==> config.mk <==
export PLATFORM = asap7
export DESIGN_NAME = bus_fabric
export DESIGN_NICKNAME = d
export VERILOG_FILES = /design/src/rtl/bus_fabric.sv
export SDC_FILE = /design/constraint.sdc
export NUM_CORES = 1
export LEC_CHECK = 0
export BUFFER_PORTS_ARGS = -buffer_cell BUFx2_ASAP7_75t_R
export CELL_PAD_IN_SITES_DETAIL_PLACEMENT = 0
export CELL_PAD_IN_SITES_GLOBAL_PLACEMENT = 1
export CORE_UTILIZATION = 36
export CORNER = WC
export DETAILED_ROUTE_END_ITERATION = 10
export HOLD_SLACK_MARGIN = 3.0
export PLACE_DENSITY = 0.85
export SLEW_MARGIN = 20
export SYNTH_ARGS = -nofsm -noshare
export SYNTH_HDL_FRONTEND = slang
export SYNTH_SLANG_ARGS = --single-unit
==> constraint.sdc <==
# times in ps, capacitances in fF
create_clock -name clk -period 430 [get_ports clk]
set_input_delay 129 -clock clk [delete_from_list [all_inputs] [get_ports clk]]
set_output_delay 129 -clock clk [all_outputs]
set_load 1 [all_outputs]
==> src/rtl/bus_fabric.sv <==
// Registered single-master interconnect: base/mask address decode, req/ready handshake, error on unmapped.
// Optional access watchdog is built only when BUS_TIMEOUT_EN is defined.
module bus_fabric #(
    parameter int                   NSLV     = 3,
    parameter int                   AW       = 32,
    parameter int                   DW       = 32,
    parameter logic [NSLV*AW-1:0]   SLV_BASE = {32'h2000_0000, 32'h1000_0000, 32'h0},
    parameter logic [NSLV*AW-1:0]   SLV_MASK = {3{32'hFFFF_0000}},
    parameter int                   TIMEOUT  = 15
) (
    input  logic                 clk,
    input  logic                 rst_n,
    input  logic                 m_req,
    input  logic [AW-1:0]        m_addr,
    input  logic [DW-1:0]        m_wdata,
    input  logic                 m_write,
    input  logic [1:0]           m_size,
    output logic                 m_ready,
    output logic [DW-1:0]        m_rdata,
    output logic                 m_err,
    output logic [NSLV-1:0]      s_sel,
    output logic [AW-1:0]        s_addr,
    output logic [DW-1:0]        s_wdata,
    output logic                 s_write,
    output logic [1:0]           s_size,
    input  logic [NSLV*DW-1:0]   s_rdata,
    input  logic [NSLV-1:0]      s_ready
);

    typedef enum logic [1:0] {IDLE, ACCESS, RESP} state_t;

    generate
        if (NSLV < 1 || NSLV > 8 || TIMEOUT < 1 || TIMEOUT > 255) begin : g_bad_cfg
            $error("bus_fabric: NSLV must be 1..8 and TIMEOUT 1..255");
        end
    endgenerate

    state_t             state_q, state_d;
    logic               m_ready_q, m_ready_d;
    logic               m_err_q, m_err_d;
    logic [DW-1:0]      m_rdata_q, m_rdata_d;
    logic [NSLV-1:0]    s_sel_q, s_sel_d;
    logic [AW-1:0]      s_addr_q, s_addr_d;
    logic [DW-1:0]      s_wdata_q, s_wdata_d;
    logic               s_write_q, s_write_d;
    logic [1:0]         s_size_q, s_size_d;

`ifdef BUS_TIMEOUT_EN
    localparam logic [7:0] TMO_LIMIT = 8'(TIMEOUT);
    logic [7:0]         tmo_cnt_q, tmo_cnt_d;
`endif

    logic [NSLV-1:0]    hit;
    logic [NSLV-1:0]    hit_onehot;
    logic               any_hit;
    logic [DW-1:0]      rdata_masked [NSLV];
    logic [DW-1:0]      sel_rdata;
    logic               sel_ready;

    // Window match per slave, plus read data gated by the registered select.
    generate
        for (genvar gi = 0; gi < NSLV; gi++) begin : g_slv
            assign hit[gi] = (m_addr & SLV_MASK[gi*AW +: AW]) == SLV_BASE[gi*AW +: AW];
            assign rdata_masked[gi] = s_sel_q[gi] ? s_rdata[gi*DW +: DW] : '0;
        end
    endgenerate

    // Scan from the top down so the lowest matching index is the last write.
    always_comb begin
        hit_onehot = '0;
        for (int i = NSLV - 1; i >= 0; i--) begin
            if (hit[i]) begin
                hit_onehot    = '0;
                hit_onehot[i] = 1'b1;
            end
        end
    end

    assign any_hit   = |hit;
    assign sel_ready = |(s_ready & s_sel_q);

    always_comb begin
        sel_rdata = '0;
        for (int i = 0; i < NSLV; i++) begin
            sel_rdata = sel_rdata | rdata_masked[i];
        end
    end

    always_comb begin
        state_d   = state_q;
        m_ready_d = 1'b0;
        m_err_d   = 1'b0;
        m_rdata_d = m_rdata_q;
        s_sel_d   = s_sel_q;
        s_addr_d  = s_addr_q;
        s_wdata_d = s_wdata_q;
        s_write_d = s_write_q;
        s_size_d  = s_size_q;
`ifdef BUS_TIMEOUT_EN
        tmo_cnt_d = tmo_cnt_q;
`endif
        case (state_q)
            IDLE: begin
                if (m_req) begin
                    s_addr_d  = m_addr;
                    s_wdata_d = m_wdata;
                    s_write_d = m_write;
                    s_size_d  = m_size;
                    if (any_hit) begin
                        s_sel_d = hit_onehot;
                        state_d = ACCESS;
`ifdef BUS_TIMEOUT_EN
                        tmo_cnt_d = 8'd0;
`endif
                    end else begin
                        m_err_d   = 1'b1;
                        m_ready_d = 1'b1;
                        state_d   = RESP;
                    end
                end
            end
            ACCESS: begin
                if (sel_ready) begin
                    m_rdata_d = s_write_q ? '0 : sel_rdata;
                    m_ready_d = 1'b1;
                    s_sel_d   = '0;
                    state_d   = RESP;
                end
`ifdef BUS_TIMEOUT_EN
                // A slave that answers on the limit cycle still completes normally.
                else if (tmo_cnt_q == TMO_LIMIT) begin
                    m_rdata_d = '0;
                    m_err_d   = 1'b1;
                    m_ready_d = 1'b1;
                    s_sel_d   = '0;
                    state_d   = RESP;
                end else begin
                    tmo_cnt_d = tmo_cnt_q + 8'd1;
                end
`endif
            end
            RESP: begin
                state_d = IDLE;
            end
            default: begin
                state_d = IDLE;
                s_sel_d = '0;
            end
        endcase
    end

    always_ff @(posedge clk) begin
        if (!rst_n) begin
            state_q   <= IDLE;
            m_ready_q <= 1'b0;
            m_err_q   <= 1'b0;
            m_rdata_q <= '0;
            s_sel_q   <= '0;
            s_addr_q  <= '0;
            s_wdata_q <= '0;
            s_write_q <= 1'b0;
            s_size_q  <= 2'b00;
`ifdef BUS_TIMEOUT_EN
            tmo_cnt_q <= 8'd0;
`endif
        end else begin
            state_q   <= state_d;
            m_ready_q <= m_ready_d;
            m_err_q   <= m_err_d;
            m_rdata_q <= m_rdata_d;
            s_sel_q   <= s_sel_d;
            s_addr_q  <= s_addr_d;
            s_wdata_q <= s_wdata_d;
            s_write_q <= s_write_d;
            s_size_q  <= s_size_d;
`ifdef BUS_TIMEOUT_EN
            tmo_cnt_q <= tmo_cnt_d;
`endif
        end
    end

    assign m_ready = m_ready_q;
    assign m_err   = m_err_q;
    assign m_rdata = m_rdata_q;
    assign s_sel   = s_sel_q;
    assign s_addr  = s_addr_q;
    assign s_wdata = s_wdata_q;
    assign s_write = s_write_q;
    assign s_size  = s_size_q;

endmodule

==> asap7_excerpts/config.mk <==
# Some lines of asap7/config.mk
# The design's config.mk overrides what is set with ?=.
export DONT_USE_CELLS          = *x1p*_ASAP7* *xp*_ASAP7*
export DONT_USE_CELLS          += SDF* ICG*
export IO_PLACER_H             ?= M4
export IO_PLACER_V             ?= M5
export PLACE_DENSITY ?= 0.60
export MIN_ROUTING_LAYER       ?= M2
export MIN_CLK_ROUTING_LAYER   ?= M4
export MAX_ROUTING_LAYER       ?= M7
==> asap7_excerpts/tech.lef <==
# Some lines of asap7/lef/asap7_tech_1x_201209.lef
LAYER M1
  TYPE ROUTING ;
  DIRECTION VERTICAL ;
  PITCH 0.036 ;
  WIDTH 0.018 ;
END M1
LAYER M2
  TYPE ROUTING ;
  DIRECTION HORIZONTAL ;
  WIDTH 0.018 ;
  PITCH 0.045 0.036 ;
END M2
LAYER M3
  TYPE ROUTING ;
  DIRECTION VERTICAL ;
  PITCH 0.036 ;
  WIDTH 0.018 ;
END M3
LAYER M4
  TYPE ROUTING ;
  DIRECTION HORIZONTAL ;
  PITCH 0.048 ;
  WIDTH 0.024 ;
END M4
LAYER M5
  TYPE ROUTING ;
  DIRECTION VERTICAL ;
  PITCH 0.048 ;
  WIDTH 0.024 ;
END M5
LAYER M6
  TYPE ROUTING ;
  DIRECTION HORIZONTAL ;
  PITCH 0.064 ;
  WIDTH 0.032 ;
END M6
LAYER M7
  TYPE ROUTING ;
  DIRECTION VERTICAL ;
  PITCH 0.064 ;
  WIDTH 0.032 ;
  TYPE ROUTING ;
  DIRECTION VERTICAL ;
END M7
# Some lines of asap7/lef/asap7sc7p5t_28_R_1x_220121a.lef
SITE asap7sc7p5t
  CLASS CORE ;
  SIZE 0.054 BY 0.270 ;
END asap7sc7p5t
==> asap7_excerpts/setRC.tcl <==
# Some lines of asap7/setRC.tcl
# kohm/um and fF/um, for estimates until the routed wires are extracted.
set_layer_rc -layer M2 -resistance 4.62311E-02 -capacitance 1.84542E-01
set_layer_rc -layer M3 -resistance 3.63251E-02 -capacitance 1.53955E-01
set_layer_rc -layer M4 -resistance 2.03083E-02 -capacitance 1.89434E-01
set_layer_rc -layer M5 -resistance 1.93005E-02 -capacitance 1.71593E-01
set_layer_rc -layer M6 -resistance 1.18619E-02 -capacitance 1.76146E-01
set_layer_rc -layer M7 -resistance 1.25311E-02 -capacitance 1.47030E-01
set_wire_rc -signal -resistance 3.23151E-02 -capacitance 1.73323E-01
set_wire_rc -clock -resistance 5.13971E-02 -capacitance 1.44549E-01
==> asap7_excerpts/cells.lib <==
/* An excerpt, not the whole library; the values are those that the flow read. Cells: for some kinds
   of gate, the type with the most instances after synthesis of the first run. It also covers part
   of the worst setup path after synthesis of the first run. Delay tables are given for some arcs of
   that path, cut to the rows and columns near its slews and loads. Of an arc's conditions, only
   those that set its delay on the path are kept. All files have the units and conditions of the
   first. Other cells, attributes and tables are omitted. */
/* asap7/lib/NLDM/asap7sc7p5t_INVBUF_RVT_SS_nldm_220122.lib.gz */
library (asap7sc7p5t_INVBUF_RVT_SS_nldm_211120) {
  delay_model : table_lookup;
  capacitive_load_unit (1,ff);
  leakage_power_unit : "1pW";
  time_unit : "1ps";
  voltage_unit : "1V";
  nom_temperature : 100;
  nom_voltage : 0.63;
  operating_conditions (PVT_0P63V_100C) {
    process : 1;
    temperature : 100;
    voltage : 0.63;
  }
  lu_table_template (delay_template_7x7_x1) {
    variable_1 : input_net_transition;
    variable_2 : total_output_net_capacitance;
  }
  cell (BUFx2_ASAP7_75t_R) {
    area : 0.0729;
    leakage_power () {
      value : 1885.9;
    }
    pin (Y) {
      direction : output;
      function : "A";
    }
    pin (A) {
      direction : input;
      capacitance : 0.5065;
    }
  }
  cell (BUFx6f_ASAP7_75t_R) {
    area : 0.1458;
    pin (Y) {
      direction : output;
      function : "A";
      timing () {
        related_pin : "A";
        timing_sense : positive_unate;
        timing_type : combinational;
        cell_rise (delay_template_7x7_x1) {
          index_1 ("20, 40");
          index_2 ("2.88, 5.76, 11.52");
          values ( \
            "26.0903, 29.8465, 36.5101", \
            "32.6793, 36.4116, 43.1712" \
          );
        }
      }
    }
    pin (A) {
      direction : input;
      capacitance : 1.11924;
    }
  }
  cell (INVx1_ASAP7_75t_R) {
    area : 0.04374;
    leakage_power () {
      value : 707.158;
    }
    pin (Y) {
      direction : output;
      function : "!A";
    }
    pin (A) {
      direction : input;
      capacitance : 0.578766;
    }
  }
}
/* asap7/lib/NLDM/asap7sc7p5t_OA_RVT_SS_nldm_211120.lib.gz */
library (asap7sc7p5t_OA_RVT_SS_nldm_211120) {
  lu_table_template (delay_template_7x7_x1) {
    variable_1 : input_net_transition;
    variable_2 : total_output_net_capacitance;
  }
  cell (OA211x2_ASAP7_75t_R) {
    area : 0.11664;
    pin (Y) {
      direction : output;
      function : "(A1 * B * C) + (A2 * B * C)";
      timing () {
        related_pin : "B";
        timing_sense : positive_unate;
        timing_type : combinational;
        when : "(A1 * !A2 * C)";
        cell_rise (delay_template_7x7_x1) {
          index_1 ("20, 40");
          index_2 ("1.44, 2.88");
          values ( \
            "42.9015, 49.4173", \
            "48.0849, 54.5806" \
          );
        }
      }
    }
    pin (A1) {
      direction : input;
      capacitance : 0.452518;
    }
    pin (A2) {
      direction : input;
      capacitance : 0.481403;
    }
    pin (B) {
      direction : input;
      capacitance : 0.364942;
    }
    pin (C) {
      direction : input;
      capacitance : 0.375156;
    }
  }
}
/* asap7/lib/NLDM/asap7sc7p5t_SEQ_RVT_SS_nldm_220123.lib */
library (asap7sc7p5t_SEQ_RVT_SS_nldm_220123) {
  cell (DFFHQNx1_ASAP7_75t_R) {
    area : 0.2916;
    leakage_power () {
      value : 3148.24;
    }
    pin (QN) {
      direction : output;
      function : "IQN";
    }
    pin (CLK) {
      direction : input;
      capacitance : 0.446638;
    }
    pin (D) {
      direction : input;
      capacitance : 0.524726;
    }
    ff (IQN,IQNN) {
      clocked_on : "CLK";
      next_state : "!D";
    }
  }
}
/* asap7/lib/NLDM/asap7sc7p5t_SIMPLE_RVT_SS_nldm_211120.lib.gz */
library (asap7sc7p5t_SIMPLE_RVT_SS_nldm_211120) {
  lu_table_template (delay_template_7x7_x1) {
    variable_1 : input_net_transition;
    variable_2 : total_output_net_capacitance;
  }
  cell (OR3x1_ASAP7_75t_R) {
    area : 0.08748;
    pin (Y) {
      direction : output;
      function : "(A) + (B) + (C)";
      timing () {
        related_pin : "C";
        timing_sense : positive_unate;
        timing_type : combinational;
        cell_fall (delay_template_7x7_x1) {
          index_1 ("20, 40, 80");
          index_2 ("1.44, 2.88, 5.76");
          values ( \
            "51.8108, 60.8392, 76.32", \
            "55.4759, 64.4735, 79.9924", \
            "61.5917, 70.8082, 86.4769" \
          );
        }
      }
    }
    pin (A) {
      direction : input;
      capacitance : 0.549179;
    }
    pin (B) {
      direction : input;
      capacitance : 0.510903;
    }
    pin (C) {
      direction : input;
      capacitance : 0.511424;
    }
  }
  cell (OR4x1_ASAP7_75t_R) {
    area : 0.10206;
    pin (Y) {
      direction : output;
      function : "(A) + (B) + (C) + (D)";
      timing () {
        related_pin : "D";
        timing_sense : positive_unate;
        timing_type : combinational;
        cell_fall (delay_template_7x7_x1) {
          index_1 ("5, 10, 20, 40, 80");
          index_2 ("0.72, 1.44, 2.88");
          values ( \
            "56.8821, 63.1783, 73.3117", \
            "57.9101, 64.2198, 74.318", \
            "59.705, 66.0229, 76.118", \
            "62.8918, 69.2171, 79.3043", \
            "68.3739, 74.7798, 84.9038" \
          );
        }
      }
    }
    pin (A) {
      direction : input;
      capacitance : 0.553988;
    }
    pin (B) {
      direction : input;
      capacitance : 0.50988;
    }
    pin (C) {
      direction : input;
      capacitance : 0.505853;
    }
    pin (D) {
      direction : input;
      capacitance : 0.524946;
    }
  }
}
; The excerpt's cells in the synthesized netlist of the first run
[synth_cell_usage]
columns = cell, count, area_um2
row1 = BUFx2, 114, 8.311
row2 = INVx1, 110, 4.811
row3 = DFFHQNx1, 106, 30.910
row4 = OA211x2, 70, 8.165
row5 = OR4x1, 4, 0.408
row6 = OR3x1, 2, 0.175
row7 = BUFx6f, 1, 0.146
row8 = other types (15), 227, 23.503
row9 = all cells, 634, 76.428

; Cell delays on the worst setup path before layout of the first run
; No wires, ideal clock.
[synth_path_start]
path_kind = input to register
port_arrival_ps = 129.0
[synth_arcs]
columns = cell, pins, edge_in_out, in_slew_ps, fanout, load_cap_fF, arc_delay_ps
row1 = OR4x1, D -> Y, fall -> fall, 0.0, 1, 0.51, 54.0
row2 = OR3x1, C -> Y, fall -> fall, 20.2, 5, 3.05, 61.8
row3 = OR4x1, D -> Y, fall -> fall, 41.4, 1, 0.87, 64.4
row4 = OAI21x1, A2 -> Y, fall -> rise, 24.0, 1, 0.36, 17.4
row5 = OA211x2, B -> Y, rise -> rise, 21.7, 1, 1.12, 41.9
row6 = BUFx6f, A -> Y, rise -> rise, 20.4, 1, 0.52, 23.2
[synth_capture]
arrival_time_ps = 391.7
t_required_ps = 403.2
path_slack_ps = 11.5

==> results.py, run 1 <==
metrics = {
    "hold_path": {
        "whs_endpoint": "s_addr[5]",
        "hp-class": "in2reg",
        "hp-start": "m_addr[5]",
        "min_path_cells": 2,
    },
    "synthesis": {
        "yosysSeqAreaShare_pct": 40.4,
        "yosysUniqueCellTypes": 22,
        "ys_ff_latch": 106,
        "yosysTopAreaCellShare_pct": 40.4,
        "synth_compound_area_share_pct": 31.7,
        "synthTopCellsByArea": "DFFHQNx1 40%, BUFx2 11%, OA211x2 11%",
        "syn_area_um2": 76.4,
        "avgSynthCellArea_um2": 0.121,
        "yosys_warnings": 1,
        "synth_xor_area_share_pct": 0,
        "synth.most_common_cell": "BUFx2",
        "yosys-top-cells-count": "114 x BUFx2, 110 x INVx1, 106 x DFFHQNx1, 70 x OA211x2, 68 x AO21x1",
        "synth_flop_cell": "DFFHQNx1",
        "yosys.area_share.simple_pct": 9.96,
        "async_flop_share_pct": 0,
        "syn_inst": 634,
        "syn_nets": 803,
        "synth_top_area_cell": "DFFHQNx1",
        "synth_comb_area_leader": "compound AO/OA/AOI/OAI gates",
        "synthAdderAreaFrac_pct": 0,
    },
    "die": {
        "num_rows": 53,
        "start_util_pct": 36.8,
        "coreArea_um2": 208,
        "die_w_um": 16.6,
        "die_area_um2": 275,
        "ios": 273,
        "die_h_um": 16.6,
    },
    "timing": {
        "hold_viol": 0,
        "max_slew_margin_pct": 50.1,
        "slew_violations": 0,
        "fmax_ghz": 2.47,
        "grt_setup_unrepaired": "no",
        "finalSetupViolCount": 0,
        "final.setup.tns_ps": 0,
        "hold_slack_ps": 66.6,
        "clock-skew-final_ps": 10.4,
        "worst_pin_slew_ps": 160,
        "period_share_pct": 94.0,
        "min_period_ps": 404,
    },
    "status": {
        "status": "complete, no violations",
    },
    "drt": {
        "wl_per_cell_um": 2.11,
        "finalWirelength_um": 1960,
        "drtAntennaViolNets": 0,
        "drtIter0Drc": 188,
        "drc": 0,
        "viasPerCell": 6.74,
        "drtPass1Iterations": 5,
        "vias": 6266,
    },
    "cells_and_area": {
        "final_nets": 987,
        "nFillCells": 1080,
        "final_core_util_pct": 45.7,
        "drive_above_1_share_pct": 56.0,
        "diodes": 0,
        "finalNonFillerCells": 929,
        "area_growth_pct": 24.3,
        "stdcell_area_um2": 95.0,
    },
    "setup_path": {
        "reg2reg_slack_ps": 42,
        "crit_type": "reg2out",
        "worstPathCellList": "INVx2 > BUFx2",
        "crit_path_top_delay_cell": "DFFHQNx1",
        "slowest_delay_ps": 100,
        "r2r_end": "s_wdata[20]",
        "crit_arrival_ps": 275,
        "crit_fanout": 6,
        "required_ps": 301,
        "worst_setup_path_end_kind": "output pin",
        "r2r-start": "state_q[1]",
        "startpoint_type": "flop",
        "r2r_cells": 4,
    },
    "global_route": {
        "grt_pass1_wl_um": 3040,
        "overflow": 0,
        "grt_max_degree": 45,
        "grt_pass1_vias": 5785,
        "grt_use_total_pct": 8.40,
    },
    "cts": {
        "clock_latency_ps": 100,
        "cts-root-buf": "BUFx4",
        "cts_sinks": 106,
        "numCtsBuffers": 9,
        "clkSlewWorstSetupHoldPaths_ps": 57,
        "h-tree-depth": 3,
        "cts_tree": "built",
        "hold_buffers": 0,
        "cts_buffer_depth": 2,
    },
    "placed_design": {
        "portBuffers": 272,
        "post-place-cells": 910,
        "hpwlAfterDp_um": 1460,
        "place.gp.congestion": 0.543,
        "place_area_um2": 92.4,
    },
    "power": {
        "switching_share_pct": 27.9,
        "p_comb_share_pct": 18.9,
        "clkPwrFrac_pct": 28.1,
        "switching_power_w": 0.000129,
        "seqPwrFrac_pct": 53.0,
        "power-per-cell-area_nw_per_um2": 4870,
        "peakVddDrop_mv": 2.43,
        "p_leak_nw": 1290,
        "p_int_w": 0.000332,
    },
    "flow_run": {
        "maxCapViolCount": 0,
    },
}
==> repair_timing <==
action,4_1_cts,5_1_grt
setup buffers,1,1
endpoints found under the setup margin,1,3
pin swaps,0,0
gates cloned,1,0
resized for setup,5,2
==> worst max path at each step <==
stage                           to  slack [ps]       start
after global placement    s_sel[2]          -4  m_addr[27]
after floorplan           s_sel[2]          11  m_addr[26]
after global routing      s_sel[0]          12    s_sel[0]
final                     s_sel[0]          26    s_sel[0]
after CTS                 s_sel[2]           3    s_sel[2]
after detailed placement  s_sel[2]          -4  m_addr[26]
==> area by class of cell <==
type / count / area [um2] / area share, %
clock buffer: 9 / 0.919 / 0.967
clock inverter: 7 / 1.39 / 1.46
timing repair buffer: 293 / 22.0 / 23.2
inverter: 110 / 4.86 / 5.11
sequential: 106 / 30.9 / 32.5
tap: 106 / 3.09 / 3.25
multi-input combinational: 298 / 31.8 / 33.5
==> worst max-delay path, delay by kind of cell, from the launching register on <==
kind	cells	cell delay [ps]
flip-flops	1	100
buffers and inverters	2	74
==> metal layers <==
| metal | global-route usage [%] | routed length (um) | part of all wire (%) | vias to the layer above |
|---|---|---|---|---|
| M4 | 5.63 | 306 | 16 | 134 |
| M2 | 19.0 | 759 | 39 | 3149 |
| M3 | 13.9 | 785 | 40 | 508 |
| M6 | 0 | 0 | 0 | 0 |
| M1 | - | - | - | 2475 |
| M7 | 0 | 0 | 0 | - |
| M5 | 3.26 | 113 | 5.8 | 0 |
==> logic make-up (layout without fill, tap and decap cells) <==
family / after synthesis / after routing
flip-flops: 106 / 106
AND/OR/NAND/NOR: 85 / 85
buffers and inverters: 230 / 419
AO/OA/AOI/OAI: 213 / 213
==> stage by stage <==
step	power (W)	setup slack, ps
floorplan	0.000315	11.5
global placement	0.000342	-3.79
detailed placement	0.000342	-3.95
CTS	0.000465	3.08
global route	0.000477	11.9
finish	0.000462	25.9
==> power groups by stage <==
| stage | clock network (W) | logic [W] | registers (W) |
|---|---|---|---|
| after global routing | 0.000139 | 0.0000920 | 0.000246 |
| after detailed placement | 0 | 0.0000875 | 0.000255 |
| after floorplan | 0 | 0.0000605 | 0.000255 |
| after CTS | 0.000132 | 0.0000879 | 0.000245 |
| after global placement | 0 | 0.0000877 | 0.000255 |
| final | 0.000130 | 0.0000873 | 0.000245 |
==> flip-flops by register name, indices dropped and copies added, names as in the netlist <==
| register | count |
|---|---|
| m_err | 1 |
| m_rdata | 32 |
| m_ready | 1 |
| s_addr | 32 |
| s_sel | 3 |
| s_size | 2 |
| s_wdata | 32 |
| s_write | 1 |
| state_q | 2 |
==> placed cells by master (no fill, tap or decap), types with 2 or more instances in the layout <==
cell / count
BUFx2: 277
INVx1: 107
DFFHQNx1: 105
OA211x2: 70
AO21x1: 68
OA21x2: 37
NOR2x1: 36
AO222x2: 32
AND3x1: 32
BUFx4: 9
BUFx3: 7
BUFx6f: 6
OR4x1: 4
AND4x1: 4
INVx2: 3
AO21x2: 3
INVx5: 3
BUFx5: 3
NAND2x1: 2
OR2x2: 2
OR3x1: 2
AND2x2: 2
CKINVDCx8: 2
Power figures use the tool's default switching activity.
==> run 2, diff against run 1 <==
==> config.mk (replaced) <==
export PLATFORM = asap7
export DESIGN_NAME = bus_fabric
export DESIGN_NICKNAME = d
export VERILOG_FILES = /design/src/rtl/bus_fabric.sv
export SDC_FILE = /design/constraint.sdc
export NUM_CORES = 1
export LEC_CHECK = 0
export ABC_AREA = 1
export BUFFER_PORTS_ARGS = -buffer_cell BUFx4_ASAP7_75t_R
export CELL_PAD_IN_SITES_DETAIL_PLACEMENT = 0
export CELL_PAD_IN_SITES_GLOBAL_PLACEMENT = 1
export CORE_UTILIZATION = 37
export CORNER = WC
export DETAILED_ROUTE_END_ITERATION = 10
export HOLD_SLACK_MARGIN = 3.0
export PLACE_DENSITY = 0.86
export SLEW_MARGIN = 20
export SYNTH_ARGS = -nofsm -noshare
export SYNTH_HDL_FRONTEND = slang
export SYNTH_SLANG_ARGS = --single-unit
==> run 2 against run 1 <==
Final area rose by 13%. Clock skew fell by 3.4 ps. Via count rose by 2.6%. Power rose by 6.9%. Sequential power barely moved. Combinational power rose by 37%. Clock power barely moved. Global-route usage rose by 0.23 points. Setup slack got worse by 10 ps. Final cell count rose by 5.7%. Non-clock buffer count did not move. Largest cell class unchanged.
==> results.py, run 2 <==
metrics = {
    "setup_path": {
        "r2r_end": "m_rdata[2]",
        "startpoint_type": "flop",
        "crit_arrival_ps": 285,
        "reg2reg_slack_ps": 35,
        "worst_setup_path_end_kind": "output pin",
        "crit_type": "reg2out",
        "crit_fanout": 7,
        "worstPathCellList": "INVx3 > BUFx4",
        "required_ps": 301,
        "slowest_delay_ps": 100,
        "crit_path_top_delay_cell": "DFFHQNx1",
        "r2r-start": "s_sel[0]",
        "r2r_cells": 8,
    },
    "synthesis": {
        "yosys.area_share.simple_pct": 16.0,
        "yosysTopAreaCellShare_pct": 38.0,
        "async_flop_share_pct": 0,
        "synth_comb_area_leader": "compound AO/OA/AOI/OAI gates",
        "yosysSeqAreaShare_pct": 38.0,
        "syn_inst": 682,
        "synth_compound_area_share_pct": 28.3,
        "ys_ff_latch": 106,
        "synth_flop_cell": "DFFHQNx1",
        "synth_top_area_cell": "DFFHQNx1",
        "synthTopCellsByArea": "DFFHQNx1 38%, OA211x2 9.6%, BUFx2 8.8%",
        "yosys-top-cells-count": "106 x DFFHQNx1, 106 x INVx1, 98 x BUFx2, 67 x OA211x2, 67 x OR3x1",
        "avgSynthCellArea_um2": 0.119,
        "synthAdderAreaFrac_pct": 0,
        "syn_area_um2": 81.3,
        "synth_xor_area_share_pct": 0,
        "yosys_warnings": 1,
        "syn_nets": 851,
        "yosysUniqueCellTypes": 25,
    },
    "cts": {
        "cts_tree": "built",
        "cts_sinks": 106,
        "hold_buffers": 0,
        "cts-root-buf": "BUFx4",
        "clock_latency_ps": 98,
        "cts_buffer_depth": 2,
        "cts_resized": 0,
        "numCtsBuffers": 9,
        "h-tree-depth": 3,
        "clkSlewWorstSetupHoldPaths_ps": 55,
    },
    "cells_and_area": {
        "mostFrequentLayoutCells": "281 x BUFx4, 106 x DFFHQNx1, 104 x INVx1, 67 x OR3x1, 67 x OA211x2",
        "final_nets": 1038,
        "area_growth_pct": 31.7,
        "drive_above_1_share_pct": 45.1,
        "layout_commonest_cell": "BUFx4",
        "diodes": 0,
        "stdcell_area_um2": 107,
    },
    "power": {
        "switching_power_w": 0.000136,
        "peakVddDrop_mv": 1.78,
        "p_total_w": 0.000494,
        "p_int_w": 0.000356,
        "switching_share_pct": 27.6,
        "power-per-cell-area_nw_per_um2": 4620,
        "p_leak_nw": 1520,
        "clkPwrFrac_pct": 25.8,
        "p_comb_share_pct": 24.3,
        "seqPwrFrac_pct": 49.8,
    },
    "placed_design": {
        "pre_cts_slack_ps": 4.70,
        "portBuffers": 272,
        "place.gp.congestion": 0.552,
        "place_area_um2": 105,
        "hpwlAfterDp_um": 1540,
    },
    "drt": {
        "m4_length_um": 263,
        "finalWirelength_um": 2050,
        "drtPass1Iterations": 4,
        "drc": 0,
        "viasPerCell": 6.55,
        "drtAntennaViolNets": 0,
        "wl_m2_um": 820,
        "vias": 6429,
        "wl_per_cell_um": 2.09,
        "drtIter0Drc": 138,
        "route.m3.wl_um": 804,
    },
    "die": {
        "ios": 273,
        "num_rows": 54,
        "die_w_um": 16.8,
        "start_util_pct": 37.7,
        "die_area_um2": 283,
        "die_h_um": 16.8,
        "coreArea_um2": 216,
    },
    "global_route": {
        "grt_max_degree": 71,
        "grt_pass1_vias": 5913,
        "grt_pass1_wl_um": 3110,
        "grt_use_total_pct": 8.62,
        "overflow": 0,
    },
    "timing": {
        "worst_pin_slew_ps": 240,
        "period_share_pct": 96.3,
        "grt_setup_unrepaired": "no",
        "max_slew_margin_pct": 25.0,
        "min_period_ps": 414,
        "fmax_ghz": 2.42,
        "slew_violations": 0,
        "hold_viol": 0,
        "final.setup.tns_ps": 0,
        "clock-skew-final_ps": 6.95,
        "finalSetupViolCount": 0,
        "fin_ws_ps": 16.0,
    },
    "status": {
        "status": "complete, no violations",
    },
    "hold_path": {
        "hp-class": "in2reg",
        "hp-start": "s_rdata[7]",
        "whs_endpoint": "m_rdata[7]",
        "min_path_cells": 4,
    },
    "flow_run": {
        "maxCapViolCount": 0,
    },
}
run 2: stage by stage:
step / util, % / hold WS, ps / std cells
after floorplan: - / 95.1 / 682
after global placement: 48.5 / 97.3 / 961
after detailed placement: 48.5 / 97.9 / 961
after CTS: 49.5 / 86.9 / 977
after global routing: 49.6 / 82.4 / 982
final: 49.6 / 90.6 / 982
run 2: kinds of logic (layout without fill, tap and decap cells):
family | after synthesis | in the layout
AO/OA/AOI/OAI | 205 | 205
flip-flops | 106 | 106
AND/OR/NAND/NOR | 142 | 142
buffers and inverters | 229 | 421
run 2: power by group through the flow:
| stage | combinational [W] | sequential, W | clock [W] |
|---|---|---|---|
| after floorplan | 0.0000699 | 0.000256 | 0 |
| after global placement | 0.000120 | 0.000256 | 0 |
| after detailed placement | 0.000120 | 0.000256 | 0 |
| after CTS | 0.000121 | 0.000246 | 0.000130 |
| after global routing | 0.000126 | 0.000247 | 0.000137 |
| final | 0.000120 | 0.000246 | 0.000128 |
run 2: what timing repair did:
item                                   4_1_cts  5_1_grt
setup buffers                                0        5
endpoints found under the hold margin        0        0
setup endpoints to repair                    0        1
run 2: metal layers:
layer  GRT usage [%]  vias up
M7                 0        -
M6                 0        0
M5              4.42        2
M4              4.84      156
M3              13.8      439
M2              20.0     3262
M1                 -     2570
run 2: cell type report:
| type | count | area (um2) |
|---|---|---|
| Fill cell | 1116 | 109 |
| Multi-Input combinational cell | 347 | 36.0 |
| Sequential cell | 106 | 30.9 |
| Timing Repair Buffer | 293 | 29.8 |
| Inverter | 112 | 5.12 |
| Tap cell | 108 | 3.15 |
| Clock inverter | 6 | 1.05 |
| Clock buffer | 10 | 1.04 |
run 2: worst max path at each step:
stage	from	to	slack, ps	cells after the start
finish	s_sel[1]	s_sel[1]	16	2
global placement	m_addr[31]	s_sel[1]	7	9
floorplan	m_req	s_sel[0]	49	8
CTS	s_sel[0]	s_sel[0]	7	2
global route	s_sel[1]	s_sel[1]	1	2
detailed placement	m_addr[31]	s_sel[0]	5	9
run 2: critical path, delay by kind of cell (launching register included):
family | cells | cell delay (ps)
DFF | 1 | 100
buffers and inverters | 2 | 87
==> run 3, diff against run 2 <==
--- a/config.mk
+++ b/config.mk
@@ -5,15 +5,14 @@
 export SDC_FILE = /design/constraint.sdc
 export NUM_CORES = 1
 export LEC_CHECK = 0
-export ABC_AREA = 1
 export BUFFER_PORTS_ARGS = -buffer_cell BUFx4_ASAP7_75t_R
 export CELL_PAD_IN_SITES_DETAIL_PLACEMENT = 0
 export CELL_PAD_IN_SITES_GLOBAL_PLACEMENT = 1
-export CORE_UTILIZATION = 37
+export CORE_UTILIZATION = 36
 export CORNER = WC
 export DETAILED_ROUTE_END_ITERATION = 10
 export HOLD_SLACK_MARGIN = 3.0
-export PLACE_DENSITY = 0.86
+export PLACE_DENSITY = 0.85
 export SLEW_MARGIN = 20
 export SYNTH_ARGS = -nofsm -noshare
 export SYNTH_HDL_FRONTEND = slang
==> run 3 against run 2 <==
Non-clock buffer count is 4 higher. Power fell by 1.6%. Clock skew increased by 2.4 ps. Wire length is 2.7% lower. Setup slack got worse by 0.10 ps. Clock power rose by 5%. Largest power group unchanged.
==> results.py, run 3 (synthesized netlist as in run 1, its figures left out) <==
metrics = {
    "status": {
        "status": "complete, no violations",
    },
    "setup_path": {
        "crit_fanout": 2,
        "slowest_delay_ps": 95,
        "required_ps": 301,
        "crit_path_top_delay_cell": "DFFHQNx1",
        "worstPathCellList": "INVx2 > BUFx12f > BUFx4",
        "startpoint_type": "flop",
        "crit_type": "reg2out",
        "worst_setup_path_end_kind": "output pin",
        "crit_arrival_ps": 285,
    },
    "cts": {
        "clkSlewWorstSetupHoldPaths_ps": 60,
        "cts_sinks": 106,
        "cts_buffer_depth": 2,
        "cts-root-buf": "BUFx4",
        "clock_latency_ps": 101,
        "cts_tree": "built",
        "numCtsBuffers": 9,
        "h-tree-depth": 3,
        "hold_buffers": 0,
    },
    "cells_and_area": {
        "area_growth_pct": 35.9,
        "drive_above_1_share_pct": 56.1,
        "mostFrequentLayoutCells": "282 x BUFx4, 108 x INVx1, 105 x DFFHQNx1, 70 x OA211x2, 68 x AO21x1",
        "diodes": 0,
        "finalNonFillerCells": 933,
        "nFillCells": 1083,
        "layout_commonest_cell": "BUFx4",
        "stdcell_area_um2": 104,
        "final_core_util_pct": 50.0,
        "final_nets": 991,
    },
    "global_route": {
        "overflow": 0,
        "grt_pass1_vias": 5824,
        "grt_use_total_pct": 8.60,
        "grt_max_degree": 50,
        "grt_pass1_wl_um": 3090,
    },
    "timing": {
        "max_slew_margin_pct": 41.5,
        "hold_viol": 0,
        "period_share_pct": 96.3,
        "fmax_ghz": 2.41,
        "slew_violations": 0,
        "finalSetupViolCount": 0,
        "grt_setup_unrepaired": "no",
        "worst_pin_slew_ps": 187,
        "min_period_ps": 414,
        "clock-skew-final_ps": 9.35,
    },
    "die": {
        "die_area_um2": 275,
        "num_rows": 53,
        "ios": 273,
        "start_util_pct": 36.8,
        "die_w_um": 16.6,
        "coreArea_um2": 208,
        "die_h_um": 16.6,
    },
    "drt": {
        "drc": 0,
        "wl_per_cell_um": 2.14,
        "m4_length_um": 282,
        "vias": 6273,
        "drtAntennaViolNets": 0,
        "drtIter0Drc": 168,
        "route.m3.wl_um": 784,
        "finalWirelength_um": 2000,
        "viasPerCell": 6.72,
        "wl_m2_um": 809,
        "drtPass1Iterations": 4,
    },
    "power": {
        "peakVddDrop_mv": 2.08,
        "p_total_w": 0.000486,
        "p_leak_nw": 1570,
        "power-per-cell-area_nw_per_um2": 4680,
    },
    "placed_design": {
        "hpwlAfterDp_um": 1470,
        "post-place-cells": 911,
        "place_area_um2": 100,
        "portBuffers": 272,
        "place.gp.congestion": 0.563,
    },
    "hold_path": {
        "hp-class": "in2reg",
    },
    "flow_run": {
        "maxCapViolCount": 0,
    },
}
-- run 3: cell types whose count changed in the layout (fill, tap and decap cells not counted), sizes merged, moves of 29 or more --
cell	change
OR3	-65
NAND2	-43
AOI22	-32
OA21	+37
AOI21	-34
AND3	+29
AO222	+32
-- run 3: repair_timing --
| item | in CTS | in global routing |
|---|---|---|
| gates cloned | 1 | 0 |
| setup buffers | 3 | 2 |
| resized for setup | 4 | 1 |
| setup endpoints to repair | 2 | 2 |
-- run 3: where the power goes --
group	leakage, nW	internal, W	total (W)	switching (W)
clock	31.9	0.0000423	0.000134	0.0000922
combinational	1250	0.0000686	0.000107	0.0000369
sequential	288	0.000242	0.000245	0.00000330
-- run 3: metal layers --
layer	up-vias	share of wire, %	GRT usage, %
M1	2483	-	-
M5	0	6.1	3.42
M3	465	39	14.0
M6	0	0	0
M7	-	0	0
M4	125	14	5.42
M2	3200	40	20.1
-- run 3: through the flow --
| step | setup WS, ps | setup TNS, ps | hold WS (ps) |
|---|---|---|---|
| 5_1_grt | 2.63 | 0 | 66.5 |
| 3_5_place_dp | -16.4 | -32.6 | 113 |
| 4_1_cts | 2.06 | 0 | 73.7 |
| 6_report | 15.9 | 0 | 75.1 |
| 2_1_floorplan | 11.5 | 0 | 111 |
| 3_3_place_gp | -13.7 | -30.7 | 114 |
-- run 3: path summary, 6_finish.rpt --
path / start / to / slack (ps) / depth (start not counted)
setup / recovery: s_sel[0] / s_sel[0] / 16 / 3
hold / removal: m_addr[2] / s_addr[2] / 75 / 2
setup reg to reg: s_sel[2] / m_rdata[1] / 36 / 6
hold reg to reg: m_rdata[15] / m_rdata[15] / 114 / 2
-- run 3: final cells by class --
cell class	count	area, um2	area share, %
multi-input combinational	298	31.8	30.6
sequential	106	30.9	29.8
timing repair buffer	297	30.4	29.3
inverter	110	4.84	4.66
tap	106	3.09	2.98
clock inverter	7	1.87	1.80
clock buffer	9	0.919	0.885
-- run 3: worst max-delay path: cells and delay by family, from the launching register on --
kind                   cells  cell delay (ps)
DFF                        1               95
buffers and inverters      3               90
